### config.mk
export PLATFORM = ihp-sg13g2
export DESIGN_NAME = ins_fetch_ctrl
export DESIGN_NICKNAME = d
export VERILOG_FILES = /design/src/rtl/ins_fetch_ctrl.sv
export SDC_FILE = /design/constraint.sdc
export NUM_CORES = 1
export LEC_CHECK = 0
export CAP_MARGIN = 20
export CORE_ASPECT_RATIO = 0.8
export CORE_MARGIN = 20
export CORE_UTILIZATION = 57
export CTS_BUF_LIST = sg13g2_buf_4
export CTS_CLUSTER_SIZE = 4
export DETAILED_ROUTE_END_ITERATION = 10
export DONT_BUFFER_PORTS = 1
export HOLD_SLACK_MARGIN = 0.03
export PLACE_DENSITY_LB_ADDON = 0.3
export SYNTH_ARGS = -nofsm -noshare
export SYNTH_HDL_FRONTEND = slang
export SYNTH_SLANG_ARGS = --single-unit
### constraint.sdc
create_clock -name clk -period 1.2 [get_ports clk]
set_input_delay 0.24 -clock clk [delete_from_list [all_inputs] [get_ports clk]]
set_output_delay 0.24 -clock clk [all_outputs]
set_load 0.01 [all_outputs]
### src/rtl/ins_fetch_ctrl.sv
// Instruction fetch sequencer/arbiter: four byte reads assembled big-endian, shared with a byte loader.
// Optional one-entry instruction buffer enabled by defining INS_BUF_EN.
module ins_fetch_ctrl #(
  parameter int ADDR_W = 7
) (
  input  logic              clk,
  input  logic              rst_n,
  input  logic              fetch_req,
  input  logic [31:0]       fetch_pc,
  output logic              fetch_valid,
  output logic [31:0]       fetch_ins,
  output logic              fetch_err,
  input  logic              ld_valid,
  input  logic [ADDR_W-1:0] ld_addr,
  input  logic [7:0]        ld_data,
  output logic              ld_ready,
  output logic [ADDR_W-1:0] mem_addr,
  output logic              mem_rd,
  output logic              mem_wr,
  output logic [7:0]        mem_wdata,
  input  logic [7:0]        mem_rdata,
  output logic              busy
);

  typedef enum logic [1:0] {IDLE, RD, WT, DONE} state_t;

  state_t            state_reg, state_next;
  logic [1:0]        k_reg, k_next;
  logic [ADDR_W-1:0] pc_reg, pc_next;
  logic [23:0]       asm_reg, asm_next;
  logic [31:0]       ins_reg, ins_next;
  logic              err_reg, err_next;
  logic              pc_bad;

`ifdef INS_BUF_EN
  logic              buf_valid_reg, buf_valid_next;
  logic [ADDR_W-1:0] buf_pc_reg, buf_pc_next;
  logic [31:0]       buf_ins_reg, buf_ins_next;
  logic              buf_hit;
  assign buf_hit = buf_valid_reg && (fetch_pc[ADDR_W-1:0] == buf_pc_reg);
`endif

  assign pc_bad = (|fetch_pc[1:0]) || (|fetch_pc[31:ADDR_W]);

  always_ff @(posedge clk) begin
    if (!rst_n) begin
      state_reg <= IDLE;
      k_reg     <= '0;
      pc_reg    <= '0;
      asm_reg   <= '0;
      ins_reg   <= '0;
      err_reg   <= 1'b0;
`ifdef INS_BUF_EN
      buf_valid_reg <= 1'b0;
      buf_pc_reg    <= '0;
      buf_ins_reg   <= '0;
`endif
    end else begin
      state_reg <= state_next;
      k_reg     <= k_next;
      pc_reg    <= pc_next;
      asm_reg   <= asm_next;
      ins_reg   <= ins_next;
      err_reg   <= err_next;
`ifdef INS_BUF_EN
      buf_valid_reg <= buf_valid_next;
      buf_pc_reg    <= buf_pc_next;
      buf_ins_reg   <= buf_ins_next;
`endif
    end
  end

  always_comb begin
    state_next = state_reg;
    k_next     = k_reg;
    pc_next    = pc_reg;
    asm_next   = asm_reg;
    ins_next   = ins_reg;
    err_next   = err_reg;
    mem_rd     = 1'b0;
    ld_ready   = 1'b0;
`ifdef INS_BUF_EN
    buf_valid_next = buf_valid_reg;
    buf_pc_next    = buf_pc_reg;
    buf_ins_next   = buf_ins_reg;
`endif
    case (state_reg)
      IDLE: begin
        ld_ready = !fetch_req;
        if (fetch_req) begin
          if (pc_bad) begin
            state_next = DONE;
            ins_next   = '0;
            err_next   = 1'b1;
`ifdef INS_BUF_EN
          end else if (buf_hit) begin
            state_next = DONE;
            ins_next   = buf_ins_reg;
            err_next   = 1'b0;
`endif
          end else begin
            state_next = RD;
            k_next     = '0;
            pc_next    = fetch_pc[ADDR_W-1:0];
          end
        end
      end
      RD: begin
        mem_rd = 1'b1;
        // read data lags the strobe by one cycle, so byte k-1 arrives while issuing k
        if (k_reg != 2'd0) asm_next = {asm_reg[15:0], mem_rdata};
        k_next = k_reg + 2'd1;
        if (k_reg == 2'd3) state_next = WT;
      end
      WT: begin
        ins_next   = {asm_reg, mem_rdata};
        err_next   = 1'b0;
        state_next = DONE;
`ifdef INS_BUF_EN
        buf_valid_next = 1'b1;
        buf_pc_next    = pc_reg;
        buf_ins_next   = {asm_reg, mem_rdata};
`endif
      end
      DONE: begin
        ld_ready   = 1'b1;
        state_next = IDLE;
      end
      default: state_next = IDLE;
    endcase
`ifdef INS_BUF_EN
    // any loader write into the buffered word makes the copy stale
    if (ld_valid && ld_ready && (ld_addr[ADDR_W-1:2] == buf_pc_reg[ADDR_W-1:2]))
      buf_valid_next = 1'b0;
`endif
  end

  assign mem_wr      = ld_valid && ld_ready;
  assign mem_wdata   = mem_wr ? ld_data : 8'h00;
  assign mem_addr    = mem_rd ? (pc_reg + ADDR_W'(k_reg)) : (mem_wr ? ld_addr : '0);
  assign fetch_valid = (state_reg == DONE);
  assign fetch_ins   = ins_reg;
  assign fetch_err   = err_reg;
  assign busy        = (state_reg != IDLE);

endmodule

==> results.json, run 1 <==
{
  "status": "complete, but fails checks",
  "violations": "fanout limit, setup timing",
  "ys_seq_elements": 68,
  "synth_flop_cell": "dfrbpq_1",
  "cts_root_buf": "buf_4",
  "regArea_sq_um": 3340,
  "finalCoreUtilization_pct": 74.0,
  "largest_reg_flops": 32,
  "syn_to_final_growth_pct": 23.8,
  "synth_simple_gate_area_share_pct": 22.5,
  "grt_pass1_wl_microns": 17900,
  "synth_cell_type_count": 22,
  "skew_ns": 0.00780,
  "synth.mux.area_fraction_pct": 0,
  "drv_cap": 0,
  "clk_path_buf_depth": 2,
  "cts_buffers": 17,
  "die_area_sq_um": 20000,
  "drt-metal2-wl_microns": 6180,
  "antenna_found_initial": 0,
  "grt_overflow": 0,
  "crit_arrival_ns": 1.11,
  "drt-initial-drc-count": 85,
  "synth_comb_area_leader": "simple AND/OR/NAND/NOR gates",
  "ioPinCount": 112,
  "start_kind": "flop",
  "fin_ws_ns": -0.150,
  "rsz0062_at_grt": "true",
  "path_class": "flop to primary output",
  "p_int_uw": 3860,
  "wl_microns": 11800,
  "place_congestion": 0.643,
  "routedWlPerCell_microns": 24.9,
  "wl_metal3_microns": 5410,
  "fin_crit_sh_pct": 112,
  "max_freq_ghz": 0.741,
  "hpwl_microns": 9280,
  "path_clk_slew_ns": 0.04,
  "crit_family": "compound AO/OA/AOI/OAI gates",
  "cp.required_ns": 0.96,
  "syn_area_per_cell_sq_um": 17.5,
  "synth_compound_area_share_pct": 15.1,
  "rows": 23,
  "period_needed_ns": 1.35,
  "worstMarginPinSlew_ns": 0.233,
  "hold_class": "primary input to flop",
  "switching_share_pct": 16.9,
  "synthTopCellsByArea": "dfrbpq_1, a21o_1, and2_1",
  "stdcell_count": 472,
  "finalMaxSlewViolations": 0,
  "clockPowerShare_pct": 23.2,
  "placed_cells": 422,
  "portBuffers": 0,
  "taps": 0,
  "synth_warnings": 1,
  "endpoint_kind": "primary output",
  "p_leak_uw": 0.202,
  "route.metal4.wl_microns": 170,
  "yosysSeqAreaShare_pct": 56.9,
  "filler_cell_count": 425,
  "synth_area_sq_um": 5860,
  "drv_fanout": 1,
  "combPwrFrac_pct": 8.8,
  "powerDensity_nw_per_um2": 640,
  "fin_nets": 521,
  "seqPwrFrac_pct": 68.0,
  "globalRouteTotalUtil_pct": 7.96,
  "critical_path.cell_chain": "nand3_1, a21oi_2, buf_2, nand2_2, xor2_1, o21ai_1",
  "grt_pass1_vias": 2713,
  "multiInputGateArea_sq_um": 2380,
  "synth_top_area_share_pct": 56.9,
  "initial_core_util_pct": 59.7,
  "vias_per_cell": 5.47,
  "finalPower_uw": 4640,
  "die_w_microns": 153,
  "hold_viol": 0,
  "p_sw_uw": 784,
  "yosys.area.top_type": "dfrbpq_1",
  "antenna_cells": 0,
  "core_sq_um": 9810,
  "slowest_delay_ns": 0.20,
  "drc": 0,
  "yosys.area_share.xor_xnor_pct": 1.98,
  "setup_viol": 15,
  "worst_path_max_delay_cell": "dfrbpq_2",
  "cts_sinks": 68,
  "crit_fanout": 4,
  "grt_max_degree": 17,
  "ant_nets": 0,
  "drive_above_1_share_pct": 16.9,
  "fp.dieH_microns": 131,
  "fin_hold_ws_ns": 0.0453,
  "insertion_delay_ns": 0.28,
  "vias": 2581,
  "slew_headroom_pct": 90.7,
  "dp_slack_ns": -0.0658,
  "firstDrtPassIters": 4,
  "critPathBufInv": 1,
  "h-tree-depth": 4,
  "syn_inst": 335,
  "tritoncts": "done",
  "peakVddDrop_v": 0.00803
}
==> worst reg2reg max path, stage by stage (launching register included) <==
cell      delay [ns]
dfrbpq_2        0.20
buf_1           0.07
buf_1           0.12
inv_1           0.13
a21oi_2         0.13
buf_2           0.13
buf_2           0.11
nand2_1         0.07
a21oi_1         0.07
==> cells by family (layout without fill, tap and decap cells) <==
kind of cell	after synthesis	after routing
other	1	68
buffers and inverters	30	100
AND/OR/NAND/NOR	144	144
XOR/XNOR	8	8
flip-flops	68	68
AO/OA/AOI/OAI	84	84
==> metrics by stage <==
step / TNS (ns) / instance area [sq um]
2_1_floorplan: -1.97 / 6360
3_3_place_gp: -0.484 / 6600
3_5_place_dp: -1.55 / 6600
4_1_cts: -0.842 / 7160
5_1_grt: -2.23 / 7260
6_report: -0.798 / 7260
==> final cells by class <==
class                           instances  share of cell area (%)
Tie cell                               68                    6.80
Inverter                               10                   0.900
Clock buffer                           17                    3.40
Clock inverter                         12                   0.900
Multi-Input combinational cell        236                    32.8
Sequential cell                        68                    46.0
Timing Repair Buffer                   61                    9.13
==> layout by cell type, fill, tap and decap left out, drive strengths merged <==
cell,n
and3,3
tiehi,68
nand4,3
nor2b,1
nor2,5
nor3,4
a21o,33
nand2b,24
nand2,40
a21oi,34
xor2,4
o21ai,17
dfrbpq,68
xnor2,4
buf,78
nor4,7
inv,22
nand3,10
and2,45
or3,2
==> power groups by stage <==
stage,clock network (uW),registers (uW),logic [uW]
3_3_place_gp,0,3190,317
6_report,1080,3160,408
3_5_place_dp,0,3200,326
2_1_floorplan,0,3180,223
5_1_grt,1180,3160,448
4_1_cts,1100,3160,392
==> worst paths after layout <==
kind,slack (ns),cells past startpoint,to,from
setup / recovery,-0.15,6,mem_addr[4],k_reg[0]$_SDFFE_PN0P_
hold / removal,0.05,2,state_reg[0]$_SDFFE_PN0P_,rst_n
setup reg to reg,0.04,8,asm_reg[15]$_SDFFE_PN0P_,k_reg[0]$_SDFFE_PN0P_
hold reg to reg,0.30,1,pc_reg[0]$_SDFFE_PN0P_,pc_reg[0]$_SDFFE_PN0P_
==> timing repair <==
item	in CTS	in global routing
pin swaps	21	8
setup endpoints to repair	37	73
resized for setup	31	21
setup buffers	21	6
hold buffers	0	0
==> cells in the mapped netlist (5+ instances only) <==
master    count
a21o_1       33
and2_1       45
nand2_1      40
dfrbpq_1     68
o21ai_1      17
nand2b_1     24
a21oi_1      34
nor2_1        5
nand3_1      10
buf_1        16
inv_1        10
nor4_2        5
==> layer usage <==
layer   GRT usage, %  part of all wire [%]  up-vias
Metal2          19.5                    53     1168
Metal1             -                     -     1374
Metal5             0                     0        -
Metal4        0.0679                   1.4        0
Metal3          13.0                    46       39
Note: power is estimated with default switching activity, not from simulation.
==> run 2: changes to the inputs <==
--- a/config.mk
+++ b/config.mk
@@ -5,8 +5,9 @@
 export SDC_FILE = /design/constraint.sdc
 export NUM_CORES = 1
 export LEC_CHECK = 0
+export ABC_AREA = 0
 export CAP_MARGIN = 20
-export CORE_ASPECT_RATIO = 0.8
+export CORE_ASPECT_RATIO = 1.4
 export CORE_MARGIN = 20
 export CORE_UTILIZATION = 57
 export CTS_BUF_LIST = sg13g2_buf_4
==> run 2 against run 1 <==
  * The run still ends with fanout limit, setup timing unresolved
  * Combinational power up 5.6%
  * Register-to-register slack better by 0.03 ns
  * Via count fell by 0.15%
  * Sequential share of layout area decreased by 0.32 points
  * Sequential power about the same
  * Worst hold slack improved by 0.014 ns
  * Worst setup slack got worse by 0.11 ns
  * Global-route usage fell by 0.076 points
  * Critical endpoint is now mem_addr[5]
==> results.json, run 2 (synthesis gave the netlist of run 1 again) <==
{
  "p_leak_uw": 0.210,
  "start_kind": "flop",
  "hold_viol": 0,
  "place_congestion": 0.623,
  "max_freq_ghz": 0.686,
  "drive_above_1_share_pct": 15.6,
  "cts_sinks": 68,
  "grt_overflow": 0,
  "h-tree-depth": 4,
  "drc": 0,
  "fin_nets": 524,
  "hold_class": "primary input to flop",
  "route.metal4.wl_microns": 217,
  "rsz0062_at_grt": "true",
  "grt_pass1_vias": 2596,
  "cts_root_buf": "buf_4",
  "drv_fanout": 1,
  "largest_reg_flops": 32,
  "violations": "fanout limit, setup timing",
  "firstDrtPassIters": 4,
  "grt_pass1_wl_microns": 17300,
  "cts_buffers": 17,
  "die_area_sq_um": 20100,
  "die_w_microns": 126,
  "routedWlPerCell_microns": 24.4,
  "path_clk_slew_ns": 0.04,
  "worstMarginPinSlew_ns": 0.219,
  "setup_viol": 16,
  "ant_nets": 0,
  "setup_tns_ns": -2.03,
  "fin_hold_ws_ns": 0.0592,
  "fp.dieH_microns": 160,
  "finalCoreUtilization_pct": 73.0,
  "period_needed_ns": 1.46,
  "crit_arrival_ns": 1.22,
  "layout_common_cells": "tiehi, dfrbpq_1, and2_1, buf_1, nand2_1",
  "ioPinCount": 112,
  "finalMaxSlewViolations": 0,
  "drt-metal2-wl_microns": 7060,
  "core_sq_um": 10000,
  "fin_crit_sh_pct": 122,
  "placed_cells": 425,
  "crit_fanout": 3,
  "globalRouteTotalUtil_pct": 7.88,
  "initial_core_util_pct": 58.5,
  "slew_headroom_pct": 91.2,
  "vias_per_cell": 5.43,
  "stdcell_count": 475,
  "drt-initial-drc-count": 114,
  "cp.required_ns": 0.96,
  "tritoncts": "done",
  "antenna_found_initial": 0,
  "fin_ws_ns": -0.258,
  "antenna_cells": 0,
  "final_common_cell": "tiehi",
  "hpwl_microns": 8920,
  "clk_path_buf_depth": 2,
  "powerDensity_nw_per_um2": 639,
  "rows": 31,
  "drv_cap": 0,
  "status": "complete, but fails checks",
  "grt_max_degree": 17,
  "wl_microns": 11600,
  "endpoint_kind": "primary output",
  "vias": 2577,
  "wl_metal3_microns": 4310,
  "portBuffers": 0,
  "peakVddDrop_v": 0.00998,
  "taps": 0,
  "skew_ns": 0.00514,
  "path_class": "flop to primary output",
  "syn_to_final_growth_pct": 24.7,
  "insertion_delay_ns": 0.28
}
-- run 2: cell count changes in the layout (fill, tap and decap cells not counted), sizes merged --
cell / previous run / this run
dlygate4sd3: 0 / 3
-- run 2: critical path, cell delays in order (launching register included) --
cell	delay, ns
dfrbpq_2	0.20
nand3_1	0.11
a21oi_2	0.13
buf_1	0.10
nand3_1	0.08
xor2_1	0.12
o21ai_1	0.20
-- run 2: final timing paths --
check	from	endpoint	slack, ns	depth (start not counted)
max reg2reg	k_reg[0]$_SDFFE_PN0P_	asm_reg[7]$_SDFFE_PN0P_	0.07	8
min reg2reg	asm_reg[20]$_SDFFE_PN0P_	asm_reg[20]$_SDFFE_PN0P_	0.31	2
max	pc_reg[1]$_SDFFE_PN0P_	mem_addr[5]	-0.26	6
min	fetch_pc[5]	pc_reg[5]$_SDFFE_PN0P_	0.06	2
-- run 2: through the flow --
step	power [uW]	cell area (sq um)	setup WS [ns]
2_1_floorplan	3400	6360	-0.0630
3_3_place_gp	3510	6620	-0.0183
3_5_place_dp	3520	6620	-0.0698
4_1_cts	4630	7100	-0.219
5_1_grt	4820	7310	-0.367
6_report	4670	7310	-0.258
-- run 2: layout make-up --
class / count / area [sq um]
clock buffers: 17 / 247
tie cells: 68 / 494
clock inverters: 12 / 65.3
repair buffers: 64 / 726
fillers: 448 / 2710
inverters: 10 / 63.5
multi-input cells: 236 / 2370
flip-flops and latches: 68 / 3340
-- run 2: routing by layer --
| metal | global-route usage [%] | part of all wire, % |
|---|---|---|
| Metal5 | 0 | 0 |
| Metal4 | 0 | 1.9 |
| Metal2 | 22.0 | 61 |
| Metal3 | 10.9 | 37 |
-- run 2: power breakdown --
part / internal, uW / switching [uW]
clock network: 544 / 529
registers: 3130 / 32.8
logic: 208 / 222
total: 3880 / 784
-- run 2: timing repair --
action                                  4_1_cts  5_1_grt
endpoints found under the setup margin       17       37
hold endpoints to repair                      0        4
hold buffers                                  0        3
pin swaps                                    12       18
gates resized for setup                      27       21
setup buffers                                 9       10
==> run 3: changes to the inputs <==
--- a/config.mk
+++ b/config.mk
@@ -16,6 +16,7 @@
 export DONT_BUFFER_PORTS = 1
 export HOLD_SLACK_MARGIN = 0.03
 export PLACE_DENSITY_LB_ADDON = 0.3
+export RECOVER_POWER = 50
 export SYNTH_ARGS = -nofsm -noshare
 export SYNTH_HDL_FRONTEND = slang
 export SYNTH_SLANG_ARGS = --single-unit
==> run 3 against run 2 <==
  * The flow still finishes with violations (fanout limit, setup timing)
  * Power is 0.22% lower
  * Sequential power hardly changed
  * Worst setup slack got worse by 0.0071 ns
  * Worst hold slack worse by 0.00099 ns
  * First-iteration DRC count down 0.88%
  * Wire length is essentially flat
  * Global-route usage unchanged
  * Sequential share of layout area rose by 0.28 points
  * Combinational power down 3%
  * Critical path type unchanged
  * Highest routed layer unchanged
==> results.json, run 3 (synthesis gave the netlist of run 1 again) <==
{
  "fin_crit_sh_pct": 122,
  "layout_common_cells": "tiehi, dfrbpq_1, buf_1",
  "cts_sinks": 68,
  "clk_path_buf_depth": 2,
  "rsz0062_at_grt": "true",
  "drt-initial-drc-count": 113,
  "crit_fanout": 3,
  "place_congestion": 0.623,
  "regArea_sq_um": 3340,
  "cp.required_ns": 0.96,
  "antenna_found_initial": 0,
  "peakVddDrop_v": 0.00998,
  "insertion_delay_ns": 0.28,
  "crit_arrival_ns": 1.23,
  "die_area_sq_um": 20100,
  "fin_nets": 524,
  "ioPinCount": 112,
  "firstDrtPassIters": 4,
  "rows": 31,
  "final_common_cell": "tiehi",
  "path_class": "flop to primary output",
  "path_clk_slew_ns": 0.04,
  "cts_root_buf": "buf_4",
  "hpwl_microns": 8920,
  "endpoint_kind": "primary output",
  "grt_pass1_wl_microns": 17300,
  "vias": 2583,
  "setup_viol": 28,
  "wl_microns": 11600,
  "drv_cap": 0,
  "routedWlPerCell_microns": 24.4,
  "powerDensity_nw_per_um2": 641,
  "slew_headroom_pct": 91.2,
  "vias_per_cell": 5.44,
  "status": "complete, but fails checks",
  "largest_reg_flops": 32,
  "filler_cell_count": 459,
  "syn_to_final_growth_pct": 23.9,
  "postPlaceCellArea_sq_um": 6620,
  "drive_above_1_share_pct": 14.1,
  "drc": 0,
  "grt_pass1_vias": 2596,
  "fin_ws_ns": -0.265,
  "portBuffers": 0,
  "max_freq_ghz": 0.682,
  "multiInputGateArea_sq_um": 2340,
  "worstMarginPinSlew_ns": 0.219,
  "grt_max_degree": 17,
  "period_needed_ns": 1.47,
  "antenna_cells": 0,
  "h-tree-depth": 4,
  "globalRouteTotalUtil_pct": 7.88,
  "hold_class": "primary input to flop",
  "skew_ns": 0.00438,
  "finalMaxSlewViolations": 0,
  "die_w_microns": 126,
  "finalPower_uw": 4660,
  "ant_nets": 0,
  "drv_fanout": 1,
  "start_kind": "flop",
  "core_sq_um": 10000,
  "initial_core_util_pct": 58.5,
  "taps": 0,
  "tritoncts": "done",
  "hold_viol": 0,
  "fp.dieH_microns": 160,
  "cts_buffers": 17,
  "p_leak_uw": 0.210,
  "design_area_sq_um": 7260,
  "violations": "fanout limit, setup timing",
  "grt_overflow": 0
}
[run 3: cell types whose count changed in the layout (fill, tap and decap cells not counted), moves of 2 or more]
| cell | change |
|---|---|
| buf_2 | -2 |
| nor4_1 | +2 |
| buf_1 | +2 |
| nor4_2 | -2 |
[run 3: report_power, final]
| group | switching [uW] | internal (uW) |
|---|---|---|
| logic | 218 | 202 |
| clock network | 531 | 544 |
| registers | 32.5 | 3130 |
[run 3: final timing paths]
path / end / startpoint / slack [ns] / depth (start not counted)
worst max-delay path: mem_addr[5] / pc_reg[1]$_SDFFE_PN0P_ / -0.27 / 6
worst min-delay path: pc_reg[5]$_SDFFE_PN0P_ / fetch_pc[5] / 0.06 / 2
worst max register to register: asm_reg[7]$_SDFFE_PN0P_ / state_reg[1]$_SDFFE_PN0P_ / -0.10 / 9
worst min register to register: asm_reg[20]$_SDFFE_PN0P_ / asm_reg[20]$_SDFFE_PN0P_ / 0.31 / 2
[run 3: critical path, stage by stage, from the launching register on]
cell      delay, ns
dfrbpq_2       0.20
nand3_1        0.11
a21oi_2        0.13
buf_1          0.10
nand3_1        0.08
xor2_1         0.12
o21ai_1        0.20
[run 3: final cells by class]
type                       instances  share of cell area, %
multi-input combinational        236                   32.2
sequential                        68                   46.0
clock buffer                      17                   3.40
clock inverter                    12                  0.900
timing repair buffer              64                   9.82
tie                               68                   6.80
inverter                          10                  0.825
[run 3: through the flow]
step / cells / hold WS [ns] / util, % / setup TNS, ns / setup WS (ns)
after floorplan: 402 / 0.282 / - / -1.97 / -0.0630
after global placement: 425 / 0.291 / 66.1 / -0.0440 / -0.0183
after detailed placement: 425 / 0.298 / 66.1 / -0.999 / -0.0698
after CTS: 463 / 0.0374 / 70.9 / -1.45 / -0.219
after global routing: 475 / 0.0343 / 72.5 / -6.52 / -0.367
final: 475 / 0.0583 / 72.5 / -3.34 / -0.265
[run 3: per-layer routing]
layer	wire length [microns]	track usage, %	share of wire, %
Metal4	190	0	1.6
Metal2	7110	22.0	61
Metal3	4300	10.9	37
Metal5	0	0	0
[run 3: timing repair]
item / CTS / global route
cloned: 0 / 0
setup endpoints to repair: 17 / 37
pin swaps: 12 / 18
hold endpoints to repair: 0 / 4
gates resized for setup: 27 / 21
setup buffers: 9 / 10
hold buffers: 0 / 3
